`config.mk`:
```
export PLATFORM = asap7
export DESIGN_NAME = instr_fetch_queue
export DESIGN_NICKNAME = d
export VERILOG_FILES = /design/src/rtl/instr_fetch_queue.sv
export SDC_FILE = /design/constraint.sdc
export NUM_CORES = 1
export LEC_CHECK = 0
export BUFFER_PORTS_ARGS = -buffer_cell BUFx2_ASAP7_75t_R
export CORE_ASPECT_RATIO = 0.8
export CORE_UTILIZATION = 35
export CORNER = TC
export DETAILED_ROUTE_END_ITERATION = 10
export GPL_TIMING_DRIVEN = 0
export PLACE_DENSITY = 0.59
export SLEW_MARGIN = 10
export SYNTH_ARGS = -nofsm -noshare
export SYNTH_HDL_FRONTEND = slang
export SYNTH_SLANG_ARGS = --single-unit
```
`constraint.sdc`:
```
# times in ps, capacitances in fF
create_clock -name clk1 -period 1070 [get_ports clk1]
set_input_delay 267.5 -clock clk1 [delete_from_list [all_inputs] [get_ports clk1]]
set_output_delay 267.5 -clock clk1 [all_outputs]
set_load 10 [all_outputs]
```
`src/rtl/instr_fetch_queue.sv`:
```
// Instruction-fetch unit: program-loaded instruction memory, PC sequencer and credit-throttled issue queue.
// Optional build macro IFQ_PC_TAG_EN adds issue_pc, the fetch address of the queue-head instruction.
module instr_fetch_queue #(
  parameter int INSTR_W = 16,
  parameter int ADDR_W  = 4,
  parameter int QDEPTH  = 4
) (
  input  logic               clk1,
  input  logic               rst_n,
  input  logic               prog_we,
  input  logic [ADDR_W-1:0]  prog_addr,
  input  logic [INSTR_W-1:0] prog_data,
  input  logic [ADDR_W:0]    prog_len,
  input  logic               redir_valid,
  input  logic [ADDR_W-1:0]  redir_pc,
  output logic               issue_valid,
  input  logic               issue_ready,
  output logic [INSTR_W-1:0] issue_instr,
`ifdef IFQ_PC_TAG_EN
  output logic [ADDR_W-1:0]  issue_pc,
`endif
  output logic               busy,
  output logic               done
);

  localparam int PTR_W = $clog2(QDEPTH);
  localparam int CNT_W = PTR_W + 1;
  localparam int PC_W  = ADDR_W + 1;

  typedef enum logic [1:0] {IDLE, RUN, DONE} state_t;

  state_t             state, state_n;
  logic [PC_W-1:0]    pc, pc_n;
  logic [CNT_W-1:0]   count, count_n;
  logic [PTR_W-1:0]   rd_ptr, wr_ptr;
  logic               inflight;
  logic               fetch, push, pop;
  logic [INSTR_W-1:0] head_instr_n;

  logic [INSTR_W-1:0] mem     [2**ADDR_W];
  logic [INSTR_W-1:0] q_instr [QDEPTH];
  logic [INSTR_W-1:0] rdata;

`ifdef IFQ_PC_TAG_EN
  logic [ADDR_W-1:0]  q_pc [QDEPTH];
  logic [ADDR_W-1:0]  rd_pc;
  logic [ADDR_W-1:0]  head_pc_n;
`endif

  // NOTE: every signal assigned here gets a default first, so no path leaves a latch behind.
  always_comb begin
    pop          = issue_ready && (count != '0);
    push         = inflight && !redir_valid;
    fetch        = !redir_valid && (state == RUN) && (pc < prog_len) &&
                   ((count + CNT_W'(inflight)) < CNT_W'(QDEPTH));
    state_n      = state;
    pc_n         = pc;
    count_n      = count + CNT_W'(push) - CNT_W'(pop);
    head_instr_n = issue_instr;
`ifdef IFQ_PC_TAG_EN
    head_pc_n    = issue_pc;
`endif

    if (redir_valid) begin
      pc_n    = {1'b0, redir_pc};
      state_n = ({1'b0, redir_pc} >= prog_len) ? DONE : RUN;
      count_n = '0;
    end else if (state == RUN) begin
      if (fetch) pc_n = pc + PC_W'(1);
      if (pc_n >= prog_len) state_n = DONE;
    end

    // The head register tracks whichever entry sits at the front after this edge.
    if (!redir_valid) begin
      if ((count - CNT_W'(pop)) != '0) begin
        head_instr_n = q_instr[rd_ptr + PTR_W'(pop)];
`ifdef IFQ_PC_TAG_EN
        head_pc_n    = q_pc[rd_ptr + PTR_W'(pop)];
`endif
      end else if (push) begin
        head_instr_n = rdata;
`ifdef IFQ_PC_TAG_EN
        head_pc_n    = rd_pc;
`endif
      end
    end
  end

  // NOTE: sequential state uses non-blocking assignment so every register samples pre-edge values.
  always_ff @(posedge clk1 or negedge rst_n) begin
    if (!rst_n) begin
      state       <= IDLE;
      pc          <= '0;
      count       <= '0;
      rd_ptr      <= '0;
      wr_ptr      <= '0;
      inflight    <= 1'b0;
      issue_valid <= 1'b0;
      issue_instr <= '0;
      busy        <= 1'b0;
      done        <= 1'b0;
`ifdef IFQ_PC_TAG_EN
      issue_pc    <= '0;
`endif
    end else begin
      state       <= state_n;
      pc          <= pc_n;
      count       <= count_n;
      inflight    <= fetch;
      issue_valid <= (count_n != '0);
      issue_instr <= head_instr_n;
      busy        <= (state_n == RUN);
      done        <= (state_n == DONE) && (count_n == '0) && !fetch;
`ifdef IFQ_PC_TAG_EN
      issue_pc    <= head_pc_n;
`endif
      if (redir_valid) begin
        rd_ptr <= '0;
        wr_ptr <= '0;
      end else begin
        rd_ptr <= rd_ptr + PTR_W'(pop);
        wr_ptr <= wr_ptr + PTR_W'(push);
      end
    end
  end

  // NOTE: storage arrays carry no reset; their contents are only observed once written.
  always_ff @(posedge clk1) begin
    if (prog_we) mem[prog_addr] <= prog_data;
    if (fetch)   rdata <= mem[pc[ADDR_W-1:0]];
    if (push)    q_instr[wr_ptr] <= rdata;
`ifdef IFQ_PC_TAG_EN
    if (fetch)   rd_pc <= pc[ADDR_W-1:0];
    if (push)    q_pc[wr_ptr] <= rd_pc;
`endif
  end

  // Credits guarantee a push never lands on a full queue.
  assert property (@(posedge clk1) disable iff (!rst_n)
    !(push && !pop && (count == CNT_W'(QDEPTH))));

endmodule

```
After elaboration in Yosys (flattened, before gate mapping)
Memories as Yosys holds them, arrays and structs flattened. A register that Yosys moved wholly into a read port is not among the register bits.
Index checks and enable logic that the tools add are counted.
- memories kept: 2
- logic and storage cells: 61
- output and inout port bits: 19
- register bits after elaboration: 34
- memory bits (writable): 320
- memories (memory ; depth ; bits a word ; rd ports ; clocked after Yosys merged registers in ; write ports ; line ; source):
    mem ; 16 ; 16 ; 1 ; 1 ; 1 ; 40 ; logic [INSTR_W-1:0] mem [2**ADDR_W];
    q_instr ; 4 ; 16 ; 1 ; 0 ; 1 ; 41 ; logic [INSTR_W-1:0] q_instr [QDEPTH];
- add/sub/neg operators: 7
- eq/ne operators: 3
- muxes and demuxes: 18
- order comparisons: 4
- bitwise operators: 1
- reductions and logical operators: 16
- operator list (cell ; number):
    $mux 16 ; 2
    $mux 5 ; 5
    $mux 2 ; 6
    $reduce_bool 3->1 ; 3
    $logic_and 1x1->1 ; 7
    $add 3x1->3 ; 2
    $sub 3x1->3 ; 2
    $add 5x1->5 const B ; 1
    $ge 4x5->1 ; 1
    $ge 5x5->1 ; 1
    $lt 5x5->1 ; 1
    $add 2x1->2 ; 2
    $eq 2x1->1 const B ; 2
    $mux 1 ; 4
    $reduce_bool 2->1 ; 2
    $logic_not 3->1 ; 1
    $lt 3x3->1 const B ; 1
    $mux 3 ; 1
    $eq 2x2->1 const B ; 1
    $logic_not 1->1 ; 2
    $reduce_and 2->1 ; 1
    $not 1->1 ; 1

Logic depth before layout (Yosys ltp)
Gate-level depths: netlist (run 1).
- depth after elaboration: 14
- depth in mapped cells: 12

Least setup slack after synthesis (run 1)
Ideal clock, no wire load.
- path kind: input to register
- start: input redir_valid
- end: register done
- path slack: 468.3 ps
- stages on the path: 12
- arrival: 575.5 ps
- cell sequence: BUFx2 NOR2x1 XNOR2x2 OR2x2 FAx1 XOR2x2 XNOR2x2 AND2x2 OR3x1 OR4x1 AND2x2 OAI21x1
- elaborated cells between the ends (all ways): 20
- those cells by class: 2 x add/sub; 1 x order compare; 1 x eq/ne; 7 x mux; 9 x reduce/logical
- RTL lines (element ; line ; source):
    start, declared ; 14 ; input logic redir_valid,
    $logic_not 1->1 ; - ;
    $logic_and 1x1->1 ; 53 ; push = inflight && !redir_valid;
    $add 3x1->3 ; 58 ; count_n = count + CNT_W'(push) - CNT_W'(pop);
    $sub 3x1->3 ; 58 ;
    $mux 3 (*) ; 64 ; if (redir_valid) begin
    net count_n[2] ; 34 ; logic [CNT_W-1:0] count, count_n;
    $logic_not 3->1 (*) ; 113 ; done <= (state_n == DONE) && (count_n == '0) && !fetch;
    $logic_and 1x1->1 (*) (2 in series) ; 113 ;
    end signal, assigned ; 113 ;
    end, declared ; 23 ; output logic done
The timed path passes the listed nets; every way through them passes the cells marked *. The select of a mux whose other input is x is not followed.
A chain may end at the register's enable or synchronous reset.

Worst setup path after layout (run 1)
Same ends and word-level chain as after synthesis.

==> impl_metrics.yaml, run 1 <==
route:
  first_pass_iters: 4
  drc: 0
  via_count: 18100
  routed_wl_um: 6560
  drtAntennaViolNets: 0
  wl_per_cell_um: 2.85
  drtIter0Drc: 414
  via_per_inst: 7.85
worst_setup_path:
  end_kind: "register"
  critical_path_arrival_ps: 592
  required_ps: 1142
  cp_num_buf_inv: 1
  criticalPathCategory: "primary input to register"
  cp-start-kind: "primary input"
  cp_cell_sequence: "BUFx2 > NOR2x1 > XNOR2x2 > OR2x2 > FAx1 > XOR2x2 > XNOR2x2 > AND2x2 > OR3x1 > OR4x1 > AND2x2 > OAI21x1"
  crit_family: "simple AND/OR/NAND/NOR gates"
  slowest_stage: "XNOR2x2"
  r2r_slack_ps: 643
  crit_fanout: 8
  critical_path.max_stage_delay_ps: 39
timing:
  hold_violations: 0
  slew_viol_final: 0
  rsz0062_at_grt: "false"
  fmax_mhz: 1920
  fin_worst_skew_ps: 10.6
  relSlewSlack: 0.463
  layout_setup_ws_ps: 550
  finalWorstPathRequiredPeriod_ps: 520
  fin_setup_tns_ps: 0
  tightest_slew_ps: 172
  setup_viol: 0
  period_share: 0.486
place:
  hpwl_um: 4860
  gp_congestion: 0.612
  place.port_buffers: 49
  placedCellCount: 2266
  place_ws_ps: 449
pwr:
  power_w: 0.00155
  powerDensity_mw_per_mm2: 5670
  peakVddDrop_uv: 1450
  p_leak_nw: 220
synthesis:
  ys_seq_area_frac: 0.440
  yosysWarnings: 1
  yosysMostFrequentCell: "DFFHQNx1"
  synthTopCellsByCount: "DFFHQNx1 (336), AO21x1 (279), NAND2x1 (223)"
  synth_top_cell_area_share: 0.388
  yosysTopAreaCell: "DFFHQNx1"
  syn_area_per_cell_um2: 0.128
  syn_area_um2: 252
  synth_area_leaders: "DFFHQNx1 (39%), AO21x1 (9.7%), OA21x2 (7.9%)"
  synth_ff_type: "DFFHQNx1"
  synthDistinctLibCells: 36
  ys_seq_elements: 370
  synth-async-reset-ratio: 0.0919
  netlist_instances: 1963
cts:
  clock_sinks: 370
  clkTransAtPathRegs_ps: 17
  cts_setup_buffers: 0
  cts.repair.resized: 0
  clock_path_buffers: 3
  htree_levels: 1
  cts_buffers: 21
  clockRootBuffer: "BUFx8"
  hold_buffers: 0
  clk_latency_ps: 97
  cts_tree: "built"
finish:
  syn2layout_area_growth_pct: 8.23
  n_antenna_cell: 0
  fin_util: 0.383
  fin_nets: 2103
  finalNonFillerCells: 2304
  final_layout_size_suffix_gt1_frac: 0.329
global_route:
  grt_util_m3: 0.173
  m4_usage: 0.0275
  grtUsageTotal: 0.0922
  grt_pass1_wl_um: 9470
  overflow: 0
  grt_max_degree: 35
  grt_pass1_vias: 15700
  busiest_layer: "M2"
  use_m2: 0.239
floorplanning:
  dieArea_um2: 833
  ios: 53
  die_w_um: 32.0
  rows: 88
  core_area_um2: 712
  start_util: 0.354
  die_h_um: 26.0
min_path:
  hold_class: "register to register"
outcome:
  status: "completed"
run:
  maxCapViolations: 0
stage by stage:
stage,area (µm²),hold WS [ps]
CTS,273,54.4
global placement,264,53.6
finish,273,53.7
global route,273,55.6
detailed placement,264,53.3
floorplan,254,51.2
routing by layer:
metal,wire length (µm),up-vias,part of all wire
M2,2810,10200,0.43
M1,-,6711,-
M4,741,85,0.11
M7,0,-,0
M6,0,0,0
M3,2920,1061,0.44
M5,93,0,0.014
final cells by class:
class / count / area [µm²]
clock buffers: 33 / 8.56
clock inverters: 5 / 0.729
repair buffers: 49 / 3.57
well taps: 221 / 6.44
multi-input cells: 1286 / 123
inverters: 146 / 6.39
tie cells: 34 / 1.49
flip-flops and latches: 370 / 111
plain buffers: 160 / 11.8
fillers: 3399 / 439
power breakdown:
group | internal (W) | switching [W]
combinational | 0.000291 | 0.000280
sequential | 0.000586 | 0.0000737
clock | 0.000169 | 0.000149
total | 0.00105 | 0.000502
sequential cells by signal, summed over array words and instances, names as in the netlist:
register and count:
count 3, inflight 1, q_instr 64, issue_instr 16, busy 1, done 1
pc 5, wr_ptr 2, rd_ptr 2, state 2, rdata 16, mem 256
issue_valid 1
placed cells by master (no fill, tap or decap), types with 6 or more instances in the layout:
cell type,count
DFFHQNx1,336
DFFASRHQNx1,34
OA211x2,126
AOI21x1,7
OAI21x1,53
TIEHIx1,34
NAND2x1,223
OR4x1,7
XNOR2x2,8
OR3x1,58
NOR2x1,167
BUFx4f,6
INVx1,146
BUFx2,207
AND2x2,92
AND3x1,40
AO21x1,279
OA21x2,194
BUFx16f,18
worst paths after layout:
kind,start,end,depth (start not counted)
max,redir_valid,done,12
min reg2reg,q_instr[0][15],q_instr[0][15],1
min in group asynchronous,rst_n,issue_instr[9],1
max reg2reg,inflight,done,12
min,q_instr[0][15],q_instr[0][15],1
max in group asynchronous,rst_n,pc[0],1
cells by family after synthesis:
kind of cell / Yosys count / share of synthesized area
compound gates: 673 / 0.270
buf+inv: 306 / 0.0720
other cells: 1 / 0.000173
fa+ha+maj: 4 / 0.00237
xor+xnor: 13 / 0.00832
flops: 370 / 0.440
simple gates: 596 / 0.208
Power figures use the tool's default switching activity.
==> inputs of run 2 (changes only) <==
PLACE_DENSITY = 0.61   (was 0.59)
clock period = 430 ps   (was 1070 ps; I/O delays follow)
==> run 2 against run 1 <==
Against the previous run: critical path depth is the same; design area decreased by 0.34%; combinational power increased by 150%; wire length down 2.5%; power increased by 140%; via count about the same; die area unchanged; global-route usage fell by 0.24 points; register-to-register slack lost 630 ps; core utilization decreased by 0.13 points; sequential cell count unchanged; setup slack worse by 540 ps.
==> impl_metrics.yaml, run 2 (same netlist as run 1, synthesis figures left out) <==
worst_setup_path:
  cp_cell_sequence: "BUFx4f > NOR2x2 > XNOR2x2 > OR2x2 > FAx1 > XOR2x2 > XNOR2x2 > AND2x2 > OR3x1 > OR4x1 > AND2x2 > OAI21x1"
  criticalPathCategory: "register to register"
  regToRegEndpoint: "done"
  r2r_start: "inflight"
  cp-start-kind: "register"
  required_ps: 504
  critical_path_arrival_ps: 490
  critical_path.max_stage_delay_ps: 69
  slowest_stage: "DFFASRHQNx1"
  end_kind: "register"
  ff2ff_path_depth: 12
  r2r_slack_ps: 14
  crit_fanout: 10
global_route:
  grt_max_degree: 35
  grt_pass1_wl_um: 9310
  grt_pass1_vias: 15700
  grtUsageTotal: 0.0899
  overflow: 0
floorplanning:
  die_h_um: 26.0
  dieArea_um2: 833
  ios: 53
  rows: 88
  start_util: 0.354
  die_w_um: 32.0
  core_area_um2: 712
timing:
  setup_viol: 0
  tightest_slew_ps: 150
  finalWorstPathRequiredPeriod_ps: 416
  rsz0062_at_grt: "false"
  relSlewSlack: 0.530
  fmax_mhz: 2400
  period_share: 0.968
  worst_hold_slack_ps: 33.6
  fin_worst_skew_ps: 11.1
  hold_violations: 0
  slew_viol_final: 0
cts:
  clkTransAtPathRegs_ps: 17
  clock_sinks: 370
  clockRootBuffer: "BUFx8"
  cts_tree: "built"
  hold_buffers: 0
  cts_buffers: 21
  clk_latency_ps: 97
  htree_levels: 1
  clock_path_buffers: 3
finish:
  finalNonFillerCells: 2303
  fill_cells: 3410
  final_cell_mix: "DFFHQNx1 (336), AO21x1 (279), NAND2x1 (223)"
  fin_nets: 2103
  final_layout_size_suffix_gt1_frac: 0.329
  fin_area_um2: 272
  syn2layout_area_growth_pct: 7.86
  top_regs: "mem x256, q_instr x64"
  fin_util: 0.382
  n_antenna_cell: 0
  largest_reg_flops: 256
  final_common_cell: "DFFHQNx1"
  regMostFlops: "mem"
route:
  drtAntennaViolNets: 0
  via_per_inst: 7.85
  first_pass_iters: 5
  routed_wl_um: 6400
  wl_per_cell_um: 2.78
  drc: 0
  via_count: 18100
  drtIter0Drc: 467
pwr:
  peakVddDrop_uv: 4240
  p_leak_nw: 219
  power_w: 0.00379
  powerDensity_mw_per_mm2: 13900
place:
  place.port_buffers: 49
  gp_congestion: 0.605
  placedCellCount: 2266
  hpwl_um: 4790
  placed_area_um2: 264
min_path:
  hold_class: "primary input to asynchronous set/reset pin"
outcome:
  status: "completed"
run:
  maxCapViolations: 0
-- run 2: changes by cell type in the layout (fill, tap and decap cells not counted), sizes merged --
cell | before | now
CKINVDC | 1 | 0
INV | 150 | 153
BUF | 242 | 239
-- run 2: how the worst max path moves through the flow --
stage                           start        to
after CTS                    inflight      done
after floorplan           redir_valid      done
after global placement    prog_len[2]      done
after detailed placement  prog_len[2]  state[1]
after global routing         inflight      done
final                        inflight      done
-- run 2: metal layers --
layer | wire length (µm) | track usage | part of all wire
M7 | 0 | 0 | 0
M6 | 1 | 0 | 0.00016
M5 | 96 | 0.00933 | 0.015
M4 | 703 | 0.0227 | 0.11
M3 | 2850 | 0.169 | 0.45
M2 | 2740 | 0.236 | 0.43
-- run 2: stage by stage --
step | setup slack, ps | setup TNS (ps)
floorplan | -0.610 | -0.610
global placement | -13.7 | -49.9
detailed placement | -14.3 | -54.6
CTS | 5.27 | 0
global route | 0.724 | 0
finish | 13.9 | 0
-- run 2: where the power goes --
| part | switching, W | internal, W |
|---|---|---|
| clock | 0.000364 | 0.000363 |
| sequential | 0.000184 | 0.00146 |
| combinational | 0.000698 | 0.000724 |
| total | 0.00125 | 0.00255 |
-- run 2: cell type report --
class	instances	area [µm²]	area share
tie cells	34	1.49	0.00547
flip-flops and latches	370	111	0.408
clock inverters	7	0.656	0.00241
multi-input cells	1286	123	0.453
repair buffers	49	3.57	0.0131
well taps	221	6.44	0.0237
plain buffers	160	12.0	0.0442
inverters	146	6.39	0.0235
clock buffers	30	7.39	0.0272
-- run 2: worst max-delay path: cells and delay by family, from the launching register on --
kind | cells | cell delay, ps
AOI/OAI and AO/OA | 1 | 7
adders and majority gates | 1 | 26
buffers and inverters | 1 | 34
DFF | 1 | 69
and+or+nand+nor | 6 | 159
xor gates and xnor gates | 3 | 99
-- run 2: timing repair --
item | in CTS | in global routing
setup buffers | 0 | 0
endpoints found under the setup margin | 0 | 1
hold endpoints to repair | 0 | 0
gates resized for setup | 0 | 2
==> inputs of run 3 (changes only) <==
CELL_PAD_IN_SITES_DETAIL_PLACEMENT = 1   (was not set)
CELL_PAD_IN_SITES_GLOBAL_PLACEMENT = 1   (was not set)
CORE_MARGIN = 1   (was not set)
PLACE_DENSITY = 0.7   (was 0.61)
==> run 3 against run 2 <==
Against the previous run: non-clock buffer count did not move; combinational power hardly changed; wire length increased by 8.2%; sequential power barely moved; count of clock-buffer cells in the layout grew 2.
==> impl_metrics.yaml, run 3 (same netlist as run 1, synthesis figures left out) <==
place:
  gp_congestion: 0.603
  placed_area_um2: 264
  placedCellCount: 2266
  place.port_buffers: 49
  hpwl_um: 5130
floorplanning:
  dieArea_um2: 833
  ios: 53
  die_w_um: 32.0
  start_util: 0.354
  rows: 88
  die_h_um: 26.0
  core_area_um2: 712
route:
  routed_wl_um: 6920
  wl_per_cell_um: 3.00
  via_per_inst: 7.98
  drc: 0
  drtAntennaViolNets: 0
  first_pass_iters: 4
  drtIter0Drc: 344
  via_count: 18400
finish:
  multi_input_area_um2: 123
  largest_reg_flops: 256
  syn2layout_area_growth_pct: 8.12
  n_antenna_cell: 0
  fin_nets: 2103
  final_layout_size_suffix_gt1_frac: 0.330
  top_regs: "mem x256, q_instr x64"
  fin_area_um2: 273
  finalNonFillerCells: 2304
  final_common_cell: "DFFHQNx1"
  final_cell_mix: "DFFHQNx1 (336), AO21x1 (279), NAND2x1 (223)"
  regMostFlops: "mem"
  register_area_um2: 111
  fin_util: 0.383
  fill_cells: 4178
pwr:
  p_int_w: 0.00258
  p_clk_frac: 0.200
  p_sw_frac: 0.328
  p_seq_frac: 0.427
  p_sw_w: 0.00126
  p_leak_nw: 220
  powerDensity_mw_per_mm2: 14100
  pwr-share-comb: 0.373
  peakVddDrop_uv: 3610
worst_setup_path:
  critical_path.max_stage_delay_ps: 71
  endpoint: "done"
  critical_path_arrival_ps: 494
  r2r_slack_ps: 9
  cp-start-kind: "register"
  crit_fanout: 10
  r2r_start: "inflight"
  slowest_stage: "DFFASRHQNx1"
  ff2ff_path_depth: 12
  end_kind: "register"
  regToRegEndpoint: "done"
  required_ps: 503
  criticalPathCategory: "register to register"
  cp_cell_sequence: "BUFx4f > NOR2x2 > XNOR2x2 > OR2x2 > FAx1 > XOR2x2 > XNOR2x2 > AND2x2 > OR3x1 > OR4x1 > AND2x2 > OAI21x1"
  startpoint: "inflight"
cts:
  cts_buffers: 21
  clk_latency_ps: 95
  clock_path_buffers: 3
  htree_levels: 1
  clkTransAtPathRegs_ps: 21
  clockRootBuffer: "BUFx8"
  clock_sinks: 370
  cts_tree: "built"
global_route:
  use_m2: 0.256
  grt_util_m3: 0.189
  m4_usage: 0.0171
  grt_pass1_vias: 16400
  grtUsageTotal: 0.0972
  overflow: 0
  grt_pass1_wl_um: 9970
  busiest_layer: "M2"
  grt_max_degree: 35
timing:
  hold_violations: 0
  period_share: 0.979
  fin_setup_tns_ps: 0
  fin_worst_skew_ps: 11.0
  relSlewSlack: 0.444
  fmax_mhz: 2370
  tightest_slew_ps: 178
  finalWorstPathRequiredPeriod_ps: 421
  slew_viol_final: 0
  rsz0062_at_grt: "false"
  setup_viol: 0
min_path:
  hold_class: "primary input to register"
run:
  maxCapViolations: 0
outcome:
  status: "completed"
-- run 3: cell count changes in the layout (fill, tap and decap cells not counted), sizes merged --
cell  change
BUF       +2
INV       -1
-- run 3: power by group through the flow --
stage | combinational (W) | clock (W) | sequential (W)
global route | 0.00149 | 0.000803 | 0.00166
detailed placement | 0.00143 | 0 | 0.00168
global placement | 0.00141 | 0 | 0.00167
CTS | 0.00143 | 0.000776 | 0.00165
floorplan | 0.00121 | 0 | 0.00166
finish | 0.00143 | 0.000769 | 0.00164
-- run 3: layout make-up --
type	count	area share
inverter	146	0.0235
tie	34	0.00545
sequential	370	0.407
clock buffer	32	0.0300
tap	221	0.0236
multi-input combinational	1286	0.452
buffer	160	0.0441
timing repair buffer	49	0.0131
clock inverter	6	0.00187
-- run 3: worst min path at each step --
stage                         from             end  depth (start not counted)
floorplan           q_instr[0][15]  q_instr[0][15]                          1
global placement    q_instr[0][15]  q_instr[0][15]                          1
detailed placement  q_instr[0][15]  q_instr[0][15]                          1
CTS                    redir_pc[3]           pc[3]                          2
global route           redir_pc[3]           pc[3]                          2
finish                 redir_pc[3]           pc[3]                          2
-- run 3: timing repair --
action | 4_1_cts | 5_1_grt
hold buffers | 0 | 0
setup endpoints to repair | 0 | 5
setup buffers | 0 | 0
resized for setup | 0 | 3
-- run 3: stage by stage --
step           setup slack [ps]  power, W  hold slack (ps)
3_3_place_gp              -16.8   0.00308             53.7
2_1_floorplan            -0.610   0.00287             51.2
4_1_cts                   0.348   0.00385             30.5
6_report                   8.90   0.00384             31.8
5_1_grt                   0.133   0.00395             26.5
3_5_place_dp              -18.4   0.00310             54.2
-- run 3: critical path, delay by kind of cell (launching register included) --
| kind | cells | cell delay, ps |
|---|---|---|
| simple gates | 6 | 160 |
| xor+xnor | 3 | 100 |
| fa+ha+maj | 1 | 26 |
| buf+inv | 1 | 35 |
| flops | 1 | 71 |
| compound gates | 1 | 8 |
-- run 3: routing by layer --
layer	wire [µm]	vias to the layer above
M4	662	70
M6	0	0
M7	0	-
M5	104	0
M2	2980	10600
M3	3170	1007
M1	-	6710
